===== src/rtl/mem_copy_engine_pkg.sv =====
// Shared definitions for the memory copy/fill engine: FSM state encoding and mode constants.
package mem_copy_engine_pkg;

    typedef enum logic [1:0] {
        ST_IDLE = 2'd0,
        ST_RD   = 2'd1,
        ST_WR   = 2'd2,
        ST_DONE = 2'd3
    } state_e;

    localparam logic MODE_COPY = 1'b0;
    localparam logic MODE_FILL = 1'b1;

endpackage


===== src/rtl/mem_addr_gen.sv =====
// Address generator: latched source/destination bases, word index and end-of-block compare.
module mem_addr_gen #(
    parameter int unsigned ADDR_W = 16,
    parameter int unsigned LEN_W  = 16
) (
    input  logic              clk_i,
    input  logic              rst_n_i,
    input  logic              load_i,
    input  logic              advance_i,
    input  logic [ADDR_W-1:0] src_i,
    input  logic [ADDR_W-1:0] dst_i,
    input  logic [LEN_W-1:0]  len_i,
    output logic [ADDR_W-1:0] rd_addr_o,
    output logic [ADDR_W-1:0] wr_addr_o,
    output logic              last_o
);

    logic [ADDR_W-1:0] src_q;
    logic [ADDR_W-1:0] dst_q;
    logic [LEN_W-1:0]  len_q;
    logic [LEN_W-1:0]  idx_q;
    logic [LEN_W-1:0]  idx_d;

    always_comb begin
        idx_d = idx_q;
        if (load_i) begin
            idx_d = '0;
        end else if (advance_i) begin
            idx_d = idx_q + LEN_W'(1);
        end
    end

    always_ff @(posedge clk_i) begin
        if (!rst_n_i) begin
            src_q <= '0;
            dst_q <= '0;
            len_q <= '0;
            idx_q <= '0;
        end else begin
            if (load_i) begin
                src_q <= src_i;
                dst_q <= dst_i;
                len_q <= len_i;
            end
            idx_q <= idx_d;
        end
    end

    // Sums truncate to ADDR_W so blocks wrap past the top of the address space.
    assign rd_addr_o = src_q + ADDR_W'(idx_q);
    assign wr_addr_o = dst_q + ADDR_W'(idx_q);
    assign last_o    = (idx_q == len_q - LEN_W'(1));

endmodule


===== src/rtl/mem_copy_engine.sv =====
// Small DMA initiator on the CPU data-memory port: copies a block of words or fills it with a constant.
module mem_copy_engine
    import mem_copy_engine_pkg::*;
#(
    parameter int unsigned ADDR_W = 16,
    parameter int unsigned DATA_W = 16,
    parameter int unsigned LEN_W  = 16
) (
    input  logic              Clock,
    input  logic              Resetn,
    input  logic              Start,
    input  logic              Mode,
    input  logic [ADDR_W-1:0] SrcAddr,
    input  logic [ADDR_W-1:0] DstAddr,
    input  logic [LEN_W-1:0]  Length,
    input  logic [DATA_W-1:0] FillData,
    input  logic              Abort,
    output logic              Busy,
    output logic              Done,
    output logic [LEN_W-1:0]  WordsDone,
    output logic [ADDR_W-1:0] Adresa,
    output logic [DATA_W-1:0] WD,
    output logic              MemWrite,
    output logic              MemRead,
    input  logic [DATA_W-1:0] ReadData
);

    state_e            state_q;
    logic              mode_q;
    logic [DATA_W-1:0] fill_q;
    logic [DATA_W-1:0] buf_q;
    logic [LEN_W-1:0]  words_q;

    logic              load;
    logic              advance;
    logic              last;
    logic [ADDR_W-1:0] rd_addr;
    logic [ADDR_W-1:0] wr_addr;

    assign load    = (state_q == ST_IDLE) && Start;
    assign advance = (state_q == ST_WR);

    mem_addr_gen #(
        .ADDR_W (ADDR_W),
        .LEN_W  (LEN_W)
    ) u_addr_gen (
        .clk_i     (Clock),
        .rst_n_i   (Resetn),
        .load_i    (load),
        .advance_i (advance),
        .src_i     (SrcAddr),
        .dst_i     (DstAddr),
        .len_i     (Length),
        .rd_addr_o (rd_addr),
        .wr_addr_o (wr_addr),
        .last_o    (last)
    );

    always_ff @(posedge Clock) begin
        if (!Resetn) begin
            state_q <= ST_IDLE;
            mode_q  <= MODE_COPY;
            fill_q  <= '0;
            buf_q   <= '0;
            words_q <= '0;
        end else begin
            case (state_q)
                ST_IDLE: begin
                    if (Start) begin
                        mode_q  <= Mode;
                        fill_q  <= FillData;
                        words_q <= '0;
                        if (Length == '0) begin
                            state_q <= ST_DONE;
                        end else if (Mode == MODE_FILL) begin
                            state_q <= ST_WR;
                        end else begin
                            state_q <= ST_RD;
                        end
                    end
                end
                ST_RD: begin
                    buf_q   <= ReadData;
                    state_q <= Abort ? ST_IDLE : ST_WR;
                end
                ST_WR: begin
                    // The write decoded this cycle commits even when aborted, so it is counted.
                    words_q <= words_q + LEN_W'(1);
                    if (Abort) begin
                        state_q <= ST_IDLE;
                    end else if (last) begin
                        state_q <= ST_DONE;
                    end else if (mode_q == MODE_FILL) begin
                        state_q <= ST_WR;
                    end else begin
                        state_q <= ST_RD;
                    end
                end
                ST_DONE: state_q <= ST_IDLE;
                default: state_q <= ST_IDLE;
            endcase
        end
    end

    // Strobes are also gated by Resetn so a reset edge can never commit a write.
    always_comb begin
        Busy     = (state_q == ST_RD) || (state_q == ST_WR);
        Done     = (state_q == ST_DONE);
        MemRead  = (state_q == ST_RD) && Resetn;
        MemWrite = (state_q == ST_WR) && Resetn;
        Adresa   = '0;
        WD       = '0;
        if (state_q == ST_RD) begin
            Adresa = rd_addr;
        end else if (state_q == ST_WR) begin
            Adresa = wr_addr;
            WD     = (mode_q == MODE_FILL) ? fill_q : buf_q;
        end
    end

    assign WordsDone = words_q;

endmodule


===== config.mk =====
export PLATFORM = asap7
export DESIGN_NAME = mem_copy_engine
export DESIGN_NICKNAME = d
export VERILOG_FILES = /design/src/rtl/mem_copy_engine_pkg.sv /design/src/rtl/mem_addr_gen.sv /design/src/rtl/mem_copy_engine.sv
export SDC_FILE = /design/constraint.sdc
export NUM_CORES = 1
export LEC_CHECK = 0
export BUFFER_PORTS_ARGS = -buffer_cell BUFx2_ASAP7_75t_R
export CORE_AREA = 1 1 17.5 17.7
export CORNER = TC
export CTS_CLUSTER_SIZE = 20
export DETAILED_ROUTE_END_ITERATION = 12
export DIE_AREA = 0 0 18.5 18.7
export PLACE_DENSITY = 0.58
export SLEW_MARGIN = 20
export SYNTH_ARGS = -nofsm -noshare
export SYNTH_HDL_FRONTEND = slang
export SYNTH_HIERARCHICAL = 1
export SYNTH_MINIMUM_KEEP_SIZE = 0
export SYNTH_SLANG_ARGS = --single-unit

===== constraint.sdc =====
# times in ps, capacitances in fF
create_clock -name Clock -period 700 [get_ports Clock]
set_input_delay 210 -clock Clock [delete_from_list [all_inputs] [get_ports Clock]]
set_output_delay 210 -clock Clock [all_outputs]
set_load 1 [all_outputs]

* Yosys cells after proc, flatten, opt, wreduce, memory -nomap -nowiden
Cells that the tools add are included.
** Storage, ports and cells
- Output and inout bits :: 52
- Input bits :: 85
- Flip-flop bits (word level) :: 115
- Word-level logic and storage cells :: 45
** Cells by class
- Muxes and demuxes :: 15
- Bitwise gates (word level) :: 1
- Eq/ne operators :: 5
- Add/subtract/negate cells :: 5
- Reductions and logical operators :: 10
** Operators by type and width (number)
- $mux W16 :: 6
- $add A16 B1 Y16 const B :: 2
- $add A16 B16 Y16 :: 2
- $pmux W16 S2 :: 1
- $eq A16 B16 Y1 :: 1
- $logic_not A16 Y1 :: 1
- $sub A16 B1 Y16 const B :: 1
- $mux W2 :: 7
- $pmux W2 S4 :: 1
- $eq A2 B2 Y1 const B :: 2
- $reduce_and A2 Y1 :: 2
- $logic_and A1 B1 Y1 :: 3
- $eq A2 B1 Y1 const B :: 1
- $logic_not A2 Y1 :: 1
- $ne A2 B2 Y1 const B :: 1
- $reduce_bool A2 Y1 :: 1
- $reduce_or A2 Y1 :: 1
- $logic_or A1 B1 Y1 :: 1
- $not A1 Y1 :: 1

* Depth between registers and ports, before layout
Gate-level depths: netlist of the first run.
- Depth after elaboration :: 5
- Mapped depth :: 12
- Gate-level depth less buffers :: 11

* By module
The synthesis of the first run kept the hierarchy.
** By module, submodules not included
- mem_addr_gen :: times used 1, cells each 500, area an instance 66.601 um^2
- mem_copy_engine :: times used 1, cells each 323, area an instance 40.255 um^2

* Worst setup path before layout of the first run
Ideal clock, no wire load.
- Path type :: register to output
- Start point :: reg u_addr_gen.idx_q[1]
- End point :: out Adresa[14]
- Data required time :: 490.0 ps
- Arrival time :: 403.4 ps
- Setup slack :: 86.6 ps
- Stages on the path, launching flop included :: 11
- Cells stage by stage :: DFFHQNx1 INVx1 FAx1 MAJx2 OA221x2 OA211x2 OR3x1 OR5x1 AND3x1 XNOR2x2 AO22x1
** On the way
- Word-level cells in the longest chain between the ends :: 3
- Elaborated cells on any way between the ends :: 4
** Ends and longest elaborated chain
- from (decl) :: line mem_addr_gen.sv:21 : logic [LEN_W-1:0] idx_q;
- from (signal assigned) :: line mem_addr_gen.sv:45 : idx_q <= idx_d;
- $add A16 B16 Y16 :: line mem_addr_gen.sv:51 : assign wr_addr_o = dst_q + ADDR_W'(idx_q);
- via wr_addr[14] :: line mem_copy_engine.sv:38 : logic [ADDR_W-1:0] wr_addr;
- $mux W16 :: line mem_copy_engine.sv:115 : end else if (state_q == ST_WR) begin
- $mux W16 :: line mem_copy_engine.sv:113 : if (state_q == ST_RD) begin
- to (decl) :: line mem_copy_engine.sv:21 : output logic [ADDR_W-1:0] Adresa,
The timed path passes the listed nets, and every way through them passes these cells.

* Final worst setup path of the first run
- Start point :: reg u_addr_gen.idx_q[0]
- End point :: out Adresa[14]
The elaborated chain is that of the path after synthesis.

==> summary.txt, run 1 <==
Run status
  – Status: finished clean

Finish
  – Share of layout cells above drive strength 1: 0.505
  – Layout fillers: 1494
  – Nets: 1029
  – Area Growth Syn to Fin: 17.3%
  – Most frequent cells in the layout: BUFx2 (135), DFFHQNx1 (115), OA211x2 (110)
  – Commonest non-fill, non-tap cell in the layout: BUFx2
  – N_diodes: 0
  – Final instance area: about 130 µm²
  – Fin cells: approximately 1100

Synthesis
  – Syn avg cell area: roughly 0.13 µm²
  – Synth Warn #: 33
  – Syn Nets: 910
  – Sequential cell area fraction in the yosys report: 0.314
  – Commonest register cell after synthesis: DFFHQNx1
  – FF+latch count, synth: 115
  – Post-synth ARST share: 0
  – Cells after synthesis: 823
  – Mapped cell area: around 110 µm²
  – Number of library cell types mapped by synthesis: 35

Global route
  – Grt total ovfl: 0
  – Vias in the first global route: 7262
  – Largest net degree at the start of global routing: 98
  – Tot GR Track Use: 0.0786
  – First-pass GRT wire length: between 3000 and 4000 µm

Detailed routing
  – First DRT Iteration DRCs: 128
  – DR vias: 7757
  – DR pass1 iterations: 4
  – Total routed wirelength: 2240 µm
  – # DRC: 0
  – ANT nets after route: 0
  – WL per Instance: 2.08 µm
  – Via density: 7.20

Clock network
  – Worst-skew pair later-pin latency: 85 ps
  – H-tree depth: 4
  – Root buffer cell: BUFx4
  – Clock buffer depth: 2
  – Worst-path clk slew: ~17 ps
  – CTS Sinks: 115
  – Cts hold-fix bufs: 0
  – CTS buffer count: 17
  – CTS tree: done

Setup path
  – R2R Setup Slk: approximately 170 ps
  – Crit path required time: 490 ps
  – Crit path largest cell delay: about 66 ps
  – Type of the worst setup path: reg -> out
  – R2R depth: 10
  – Worst Path Max Fanout: 4
  – Worst R2R End: u_addr_gen/idx_q[15]$_SDFFE_PP0P_
  – CP endpoint kind: primary output
  – CP max stage cell: DFFHQNx1
  – Crit path to: Adresa[14]
  – Worst path cell trace: NOR2x1 > FAx1 > MAJx2 > OA221x2 > OA211x2 > OR3x1 > OR5x1 > AND3x1 > XNOR2x2 > AO22x2 > BUFx3
  – CP Launch Point: u_addr_gen/idx_q[0]$_SDFFE_PP0P_
  – WP data arrival: 478 ps
  – Crit Reg-Reg Startpoint: state_q[1]$_SDFFE_PN0P_
  – Critical Path Source Type: flip-flop

STA
  – Endpoints failing setup: 0
  – Worst-Margin Slew: 215 ps
  – Max Freq: 1450 MHz
  – Final slew viol count: 0
  – Fin. Hold Viols: 0
  – Setup total negative slack: 0 ps
  – RSZ-0062 raised after global routing: true
  – Clock skew: 5.70 ps
  – Tmin final: 688 ps
  – Final period util: 0.982
  – Worst relative slew slack: 0.328
  – Hold WS: ~60 ps

Placement
  – GP Congestion: 0.545
  – Port Buffers: 136
  – Placed Area: 117 µm²
  – Dpl cells: 1034
  – Post-DP HPWL: between 1500 and 2000 µm

Floorplan
  – Row cnt: 61
  – Die X: 18.5 µm
  – Chip Height: 18.7 µm
  – Die area: 346 µm²
  – Ports: about 140
  – Initial Util: 0.394
  – Core Region: 271 µm²

Power and ir drop
  – Leak: around 120 nW
  – Pwr Density: 4870 nW/µm²
  – Maximum vdd drop: around 0.0019 V

Min path
  – Worst min-delay path class: reg -> reg

Flow run
  – Max_cap viols: 0
## layout make-up
cell class | instances | area (µm²) | area share
tap | 122 | 3.56 | 0.0284
multi-input combinational | 590 | 66.4 | 0.530
timing repair buffer | 159 | 12.0 | 0.0957
clock inverter | 10 | 1.95 | 0.0156
sequential | 115 | 33.5 | 0.268
inverter | 59 | 2.64 | 0.0211
clock buffer | 22 | 5.23 | 0.0418
## routing by layer
layer / wire length, µm / global-route usage / up-vias
M1: - / - / 3154
M7: 0 / 0 / -
M3: 1030 / 0.147 / 297
M6: 0 / 0 / 0
M5: 142 / 0.0376 / 2
M4: 112 / 0.0210 / 112
M2: 960 / 0.181 / 4192
## synth_stat cells (3+ instances only)
library cell | n | share of area
AND2x2 | 20 | 0.016
AND3x1 | 33 | 0.027
AND4x1 | 5 | 0.0048
AND5x1 | 7 | 0.0076
AO21x1 | 23 | 0.019
AO22x1 | 22 | 0.027
AO32x1 | 3 | 0.0033
AOI211x1 | 3 | 0.0049
AOI21x1 | 8 | 0.0087
BUFx2 | 58 | 0.040
DFFHQNx1 | 115 | 0.31
INVx1 | 58 | 0.024
MAJx2 | 20 | 0.025
NAND2x1 | 102 | 0.084
NOR2x1 | 16 | 0.013
NOR3x1 | 3 | 0.0045
OA211x2 | 110 | 0.12
OA21x2 | 24 | 0.023
OA22x2 | 8 | 0.011
OAI21x1 | 11 | 0.012
OR2x2 | 19 | 0.016
OR3x1 | 39 | 0.032
OR4x1 | 11 | 0.011
OR5x1 | 8 | 0.0087
XNOR2x2 | 44 | 0.066
XOR2x2 | 39 | 0.059
## critical path: cells and delay by family (launching register included)
family | cells | cell delay, ps
and+or+nand+nor | 4 | 122
AOI/OAI and AO/OA | 3 | 94
adders and majority gates | 2 | 66
DFF | 1 | 66
xor gates and xnor gates | 1 | 25
buffers and inverters | 1 | 18
## how the worst min path moves through the flow
stage                                     startpoint                         end  slack [ps]  depth (start not counted)
after global routing      WordsDone[15]$_SDFFE_PN0P_  WordsDone[15]$_SDFFE_PN0P_          62                          1
after global placement    WordsDone[15]$_SDFFE_PN0P_  WordsDone[15]$_SDFFE_PN0P_          58                          1
final                     WordsDone[15]$_SDFFE_PN0P_  WordsDone[15]$_SDFFE_PN0P_          59                          1
after floorplan           WordsDone[15]$_SDFFE_PN0P_  WordsDone[15]$_SDFFE_PN0P_          55                          1
after detailed placement  WordsDone[15]$_SDFFE_PN0P_  WordsDone[15]$_SDFFE_PN0P_          57                          1
after CTS                 WordsDone[15]$_SDFFE_PN0P_  WordsDone[15]$_SDFFE_PN0P_          58                          1
## cells by family after synthesis
kind of cell	after synthesis	share of synthesized area
compound gates	220	0.242
xor+xnor	83	0.125
fa+ha+maj	22	0.0284
buf+inv	118	0.0647
flops	115	0.314
simple gates	265	0.226
## per-stage QoR
| step | utilization | power, mW | worst slack [ps] |
|---|---|---|---|
| 6_report | 0.462 | 0.610 | 12.4 |
| 5_1_grt | 0.462 | 0.627 | -1.63 |
| 4_1_cts | 0.460 | 0.613 | 0.106 |
| 3_5_place_dp | 0.432 | 0.345 | 72.8 |
| 3_3_place_gp | 0.432 | 0.345 | 75.5 |
| 2_1_floorplan | - | 0.326 | 86.6 |
## registers in the layout (all words and copies together) (netlist names)
name and count:
u_addr_gen/len_q 16, u_addr_gen/src_q 16, WordsDone 16, buf_q 16, state_q 2, u_addr_gen/idx_q 16, fill_q 16, u_addr_gen/dst_q 16
mode_q 1
## power by group
| part | internal (mW) | leakage (nW) | switching, mW | total [mW] |
|---|---|---|---|---|
| logic | 0.0612 | 81.5 | 0.0473 | 0.109 |
| registers | 0.214 | 25.7 | 0.0168 | 0.231 |
| clock network | 0.169 | 9.45 | 0.102 | 0.271 |
| total | 0.444 | 117 | 0.166 | 0.610 |
## timing repair
item | CTS | global route
setup buffers | 4 | 7
pin swaps | 3 | 12
setup endpoints to repair | 2 | 2
gates resized for setup | 1 | 2
gates cloned | 0 | 0
No activity file was read; power rests on OpenSTA's default activity.
==> inputs of run 2 (changes only) <==
- CORE_AREA: 1 1 17.5 17.7 -> 1 1 18.7 18.9
- DIE_AREA: 0 0 18.5 18.7 -> 0 0 19.7 19.9
- PLACE_DENSITY: 0.58 -> 0.52
- SETUP_SLACK_MARGIN: default -> 15.0
- SYNTH_HIERARCHICAL: 1 -> default
- SYNTH_MINIMUM_KEEP_SIZE: 0 -> default
==> summary.txt, run 2 <==
Clock network
  – Clock buffer depth: 2
  – CTS buffer count: 17
  – Root buffer cell: BUFx4
  – Worst-skew pair later-pin latency: 88 ps
  – CTS Sinks: about 120
  – Cts hold-fix bufs: 0
  – CTS tree: done
  – Worst-path clk slew: about 16 ps
  – H-tree depth: 4

STA
  – Max Freq: roughly 1400 MHz
  – Tmin final: 735 ps
  – Worst relative slew slack: 0.407
  – Endpoints failing setup: 2
  – Fin. Hold Viols: 0
  – RSZ-0062 raised after global routing: true
  – Worst setup margin: -35.4 ps
  – Final slew viol count: 0
  – Clock skew: 9.05 ps
  – Final period util: 1.05
  – Setup total negative slack: -38.7 ps
  – Worst-Margin Slew: around 190 ps

Synthesis
  – Top cell type by total area after synthesis: DFFHQNx1
  – FF+latch count, synth: 115
  – Mapped cell area: 108 µm²
  – Sequential cell area fraction in the yosys report: 0.312
  – Synth area leaders: DFFHQNx1 (31%), OA211x2 (13%), NAND2x1 (8.3%)
  – Number of library cell types mapped by synthesis: 35
  – Commonest register cell after synthesis: DFFHQNx1
  – Synth Warn #: 1
  – Compound-Gate Fraction of Synth Area: 0.271
  – Post-synth top cells: OA211x2 (116), DFFHQNx1 (115), NAND2x1 (102), BUFx2 (72), INVx1 (64)
  – Largest family of logic cells by synthesized area: compound AO/OA/AOI/OAI gates
  – Syn Nets: 930
  – XOR/XNOR Fraction of Synth Area: 0.118
  – Post-synth ARST share: 0
  – Top-count cell post-synth: OA211x2
  – Synthesized-area fraction occupied by and/or/nand/nor cells: 0.197
  – Adder-cell share of the synthesized area: 0.0259
  – Syn avg cell area: 0.128 µm²
  – Post-synth top area share: 0.312
  – Cells after synthesis: 841

Global route
  – First-pass GRT wire length: 3720 µm
  – Vias in the first global route: 7233
  – Grt total ovfl: 0
  – Largest net degree at the start of global routing: 67
  – Tot GR Track Use: 0.0756

Detailed routing
  – DR vias: 7817
  – Via density: approximately 7
  – WL per Instance: 2.23 µm
  – DR pass1 iterations: 4
  – Total routed wirelength: 2450 µm
  – ANT nets after route: 0
  – # DRC: 0
  – First DRT Iteration DRCs: 160

Power and ir drop
  – Switch share: 0.267
  – Design internal power: about 0.46 mW
  – Part of the power in registers: 0.372
  – Combinational power share: 0.187
  – Clock share of power: 0.441
  – Switching pwr: 0.166 mW
  – Pwr Density: 4960 nW/µm²
  – Maximum vdd drop: 0.00194 V
  – Leak: 120 nW

Setup path
  – Crit path required time: around 490 ps
  – R2R depth: 6
  – Critical Path Source Type: flip-flop
  – R2R Setup Slk: 221 ps
  – WP data arrival: 525 ps
  – Worst Path Max Fanout: 2
  – Crit Reg-Reg Startpoint: state_q[0]$_SDFFE_PN0P_
  – Type of the worst setup path: reg -> out
  – Worst R2R End: u_addr_gen.dst_q[15]$_SDFFE_PN0P_
  – CP Launch Point: u_addr_gen.dst_q[0]$_SDFFE_PN0P_
  – CP endpoint kind: primary output
  – Crit path to: Adresa[15]

Floorplan
  – Initial Util: 0.342
  – Ports: approximately 140
  – Core Region: 315 µm²
  – Row cnt: 66
  – Die X: 19.7 µm
  – Die area: a little under 400 µm²
  – Chip Height: 19.9 µm

Run status
  – Failing checks: negative setup slack
  – Status: finished with violations

Finish
  – Most frequent cells in the layout: BUFx2 (127), OA211x2 (116), DFFHQNx1 (115)
  – Area Growth Syn to Fin: 16.8%
  – Final instance area: about 130 µm²
  – Commonest non-fill, non-tap cell in the layout: BUFx2
  – Share of layout cells above drive strength 1: 0.510
  – Nets: approximately 1000
  – Layout fillers: 1582
  – N_diodes: 0

Placement
  – Port Buffers: 136
  – GP Congestion: 0.531
  – Placed Area: 117 µm²
  – Post-DP HPWL: 1760 µm

Flow run
  – Max_cap viols: 0

Min path
  – Worst min-delay path class: reg -> reg
==> run 2: cell count changes in the layout (fill, tap and decap cells not counted), moves of 5 or more <==
cell,change
AND2x2,+6
AND3x1,-5
AO21x1,+26
AO22x1,-9
BUFx2,-8
BUFx3,+13
INVx1,+8
MAJx2,-5
OA211x2,+6
OA21x2,+5
OAI21x1,+5
OR3x1,-20
OR5x1,-5
==> run 2: cell type report <==
cell class,instances,area [µm²],area share
well taps,132,3.85,0.0306
inverters,65,2.87,0.0229
clock inverters,8,1.02,0.00812
multi-input cells,588,65.9,0.524
clock buffers,24,5.64,0.0449
flip-flops and latches,115,33.5,0.267
repair buffers,166,12.8,0.102
==> run 2: repair_timing <==
action,4_1_cts,5_1_grt
endpoints found under the setup margin,6,8
pin swaps,9,11
setup buffers,6,9
resized for setup,7,4
==> run 2: worst min-delay path by stage <==
stage | start | endpoint | slack (ps) | cells past startpoint
after floorplan | u_addr_gen.idx_q[2]$_SDFFE_PP0P_ | u_addr_gen.idx_q[2]$_SDFFE_PP0P_ | 74 | 2
after global placement | WordsDone[9]$_SDFFE_PN0P_ | WordsDone[9]$_SDFFE_PN0P_ | 78 | 1
after detailed placement | WordsDone[9]$_SDFFE_PN0P_ | WordsDone[9]$_SDFFE_PN0P_ | 78 | 1
after CTS | WordsDone[9]$_SDFFE_PN0P_ | WordsDone[9]$_SDFFE_PN0P_ | 78 | 1
after global routing | WordsDone[9]$_SDFFE_PN0P_ | WordsDone[9]$_SDFFE_PN0P_ | 81 | 1
final | WordsDone[9]$_SDFFE_PN0P_ | WordsDone[9]$_SDFFE_PN0P_ | 78 | 1
==> run 2: layer usage <==
metal,vias to the layer above,share of wire,wire (µm),track usage
M1,3158,-,-,-
M2,4255,0.43,1050,0.175
M3,324,0.47,1150,0.147
M4,80,0.065,158,0.0249
M5,0,0.036,88,0.0228
M6,0,0,0,0
M7,-,0,0,0
==> run 2: power by group through the flow <==
stage	clock network, mW	logic, mW	registers [mW]
6_report	0.275	0.117	0.231
5_1_grt	0.286	0.123	0.232
4_1_cts	0.278	0.117	0.232
3_5_place_dp	0	0.116	0.238
3_3_place_gp	0	0.116	0.238
2_1_floorplan	0	0.105	0.231
==> run 2: worst max-delay path, cell delays in order, from the launching register on <==
cell,delay [ps]
DFFHQNx1,52
OR2x2,29
FAx1,37
FAx1,35
MAJx2,39
OA221x2,35
OR4x1,35
OA211x2,39
OA222x2,32
AOI211x1,17
XNOR2x2,39
AO22x2,27
BUFx3,19
==> run 2: logic make-up (layout without fill, tap and decap cells) <==
kind of cell	after synthesis	count (layout)
AO/OA/AOI/OAI	256	256
adder cells (fa/ha/maj)	19	19
buffers and inverters	138	263
AND/OR/NAND/NOR	234	234
XOR/XNOR	79	79
flip-flops	115	115
==> run 2: through the flow <==
step	hold WS, ps	setup WS, ps	util	power [mW]	instances
2_1_floorplan	73.6	61.1	-	0.335	841
3_3_place_gp	77.9	44.9	0.373	0.354	1051
3_5_place_dp	77.8	45.9	0.373	0.354	1051
4_1_cts	78.2	-37.8	0.397	0.627	1089
5_1_grt	80.6	-57.5	0.399	0.641	1098
6_report	78.4	-35.4	0.399	0.623	1098
==> inputs of run 3 (changes only) <==
- PLACE_DENSITY: 0.52 -> 0.53
==> summary.txt, run 3 (synthesized netlist as in run 2, its figures left out) <==
Run status
  – Status: finished with violations
  – Failing checks: negative setup slack

STA
  – Worst setup margin: -29.9 ps
  – Final slew viol count: 0
  – Tmin final: 730 ps
  – Clock skew: ~6 ps
  – Fin. Hold Viols: 0
  – Worst relative slew slack: 0.431
  – Final period util: 1.04
  – Worst-Margin Slew: 182 ps
  – Hold WS: about 78 ps
  – Max Freq: 1370 MHz
  – Endpoints failing setup: 1
  – RSZ-0062 raised after global routing: true

Setup path
  – Critical Path Source Type: flip-flop
  – Type of the worst setup path: reg -> out
  – CP endpoint kind: primary output
  – WP data arrival: around 520 ps
  – Crit Reg-Reg Startpoint: state_q[0]$_SDFFE_PN0P_
  – CP Launch Point: u_addr_gen.idx_q[0]$_SDFFE_PP0P_
  – Crit path required time: 490 ps
  – Worst Path Max Fanout: 2

Flow run
  – Max_cap viols: 0

Clock network
  – Worst-skew pair later-pin latency: 86 ps
  – H-tree depth: 4
  – Clock buffer depth: 2
  – Worst-path clk slew: around 15 ps
  – Root buffer cell: BUFx4
  – CTS buffer count: 17
  – CTS Sinks: 115
  – Cts hold-fix bufs: 0
  – CTS tree: done

Detailed routing
  – DR pass1 iterations: 3
  – M2 wire length: 1020 µm
  – # DRC: 0
  – Total routed wirelength: 2440 µm
  – DR vias: 7841
  – First DRT Iteration DRCs: 202
  – Via density: 7.14
  – M4 wire len: 151 µm
  – M3 routed WL: around 1200 µm
  – WL per Instance: roughly 2.2 µm
  – ANT nets after route: 0

Floorplan
  – Chip Height: approximately 20 µm
  – Ports: 137
  – Initial Util: 0.342
  – Row cnt: between 60 and 70
  – Die area: 392 µm²
  – Die X: 19.7 µm
  – Core Region: 315 µm²

Placement
  – Port Buffers: roughly 140
  – GP Congestion: 0.534
  – Dpl cells: between 1000 and 1500
  – Setup WS pre-CTS: 44.8 ps
  – Post-DP HPWL: 1750 µm

Finish
  – Most frequent cells in the layout: BUFx2 (130), OA211x2 (116), DFFHQNx1 (115)
  – Area Growth Syn to Fin: 15.4%
  – Fin util: 0.395
  – Layout fillers: 1603
  – Fin cells: 1098
  – Nets: about 1000
  – Register area: about 34 µm²
  – Share of layout cells above drive strength 1: 0.511
  – Area occupied by multi-input gates: ~66 µm²
  – N_diodes: 0
  – Commonest non-fill, non-tap cell in the layout: BUFx2

Min path
  – Worst min-delay path class: reg -> reg
  – Hold wc startpoint: WordsDone[9]$_SDFFE_PN0P_

Power and ir drop
  – Pwr Density: approximately 4600 nW/µm²
  – Maximum vdd drop: roughly 0.0015 V
  – Tot Pwr: 0.571 mW
  – Leak: ~120 nW

Global route
  – First-pass GRT wire length: 3720 µm
  – Grt total ovfl: 0
  – Largest net degree at the start of global routing: 94
  – Tot GR Track Use: 0.0759
  – Vias in the first global route: 7315
[run 3: changes by cell type in the layout (fill, tap and decap cells not counted), sizes merged]
| cell | delta |
|---|---|
| INV | +5 |
| BUF | -5 |
[run 3: path summary, 6_finish.rpt]
path,endpoint,slack (ps),cells after the start
max,Adresa[15],-30,12
min,WordsDone[9]$_SDFFE_PN0P_,78,1
max reg2reg,u_addr_gen.idx_q[15]$_SDFFE_PP0P_,245,8
min reg2reg,WordsDone[9]$_SDFFE_PN0P_,78,1
[run 3: metrics by stage]
stage	cell area [µm²]	setup TNS, ps
after floorplan	108	0
after global placement	117	0
after detailed placement	117	0
after CTS	123	-61.9
after global routing	124	-75.1
final	124	-29.9
[run 3: power breakdown]
part / internal (mW) / total (mW) / leakage, nW / switching (mW)
logic: 0.0643 / 0.117 / 84.3 / 0.0521
clock network: 0.125 / 0.223 / 7.26 / 0.0979
registers: 0.214 / 0.231 / 25.8 / 0.0170
total: 0.404 / 0.571 / 117 / 0.167
[run 3: worst max-delay path: stages (launching register included)]
cell      delay (ps)
DFFHQNx1          53
OR2x2             29
FAx1              37
FAx1              34
MAJx2             38
OA221x2           35
OR4x1             36
OA211x2           39
OA222x2           32
AOI211x1          17
XNOR2x2           39
AO22x2            27
BUFx3             19
[run 3: what timing repair did]
action | CTS | global route
setup buffers | 8 | 9
endpoints found under the setup margin | 6 | 7
pin swaps | 8 | 12
resized for setup | 8 | 2
[run 3: final cells by class]
class,instances,share of cell area
clock buffer,19,0.0312
clock inverter,13,0.0114
inverter,65,0.0232
multi-input combinational,588,0.530
sequential,115,0.270
tap,132,0.0310
timing repair buffer,166,0.103
[run 3: metal layers]
layer / share of wire / track usage
M2: 0.42 / 0.170
M3: 0.48 / 0.152
M4: 0.062 / 0.0248
M5: 0.038 / 0.0231
M6: 0 / 0
M7: 0 / 0
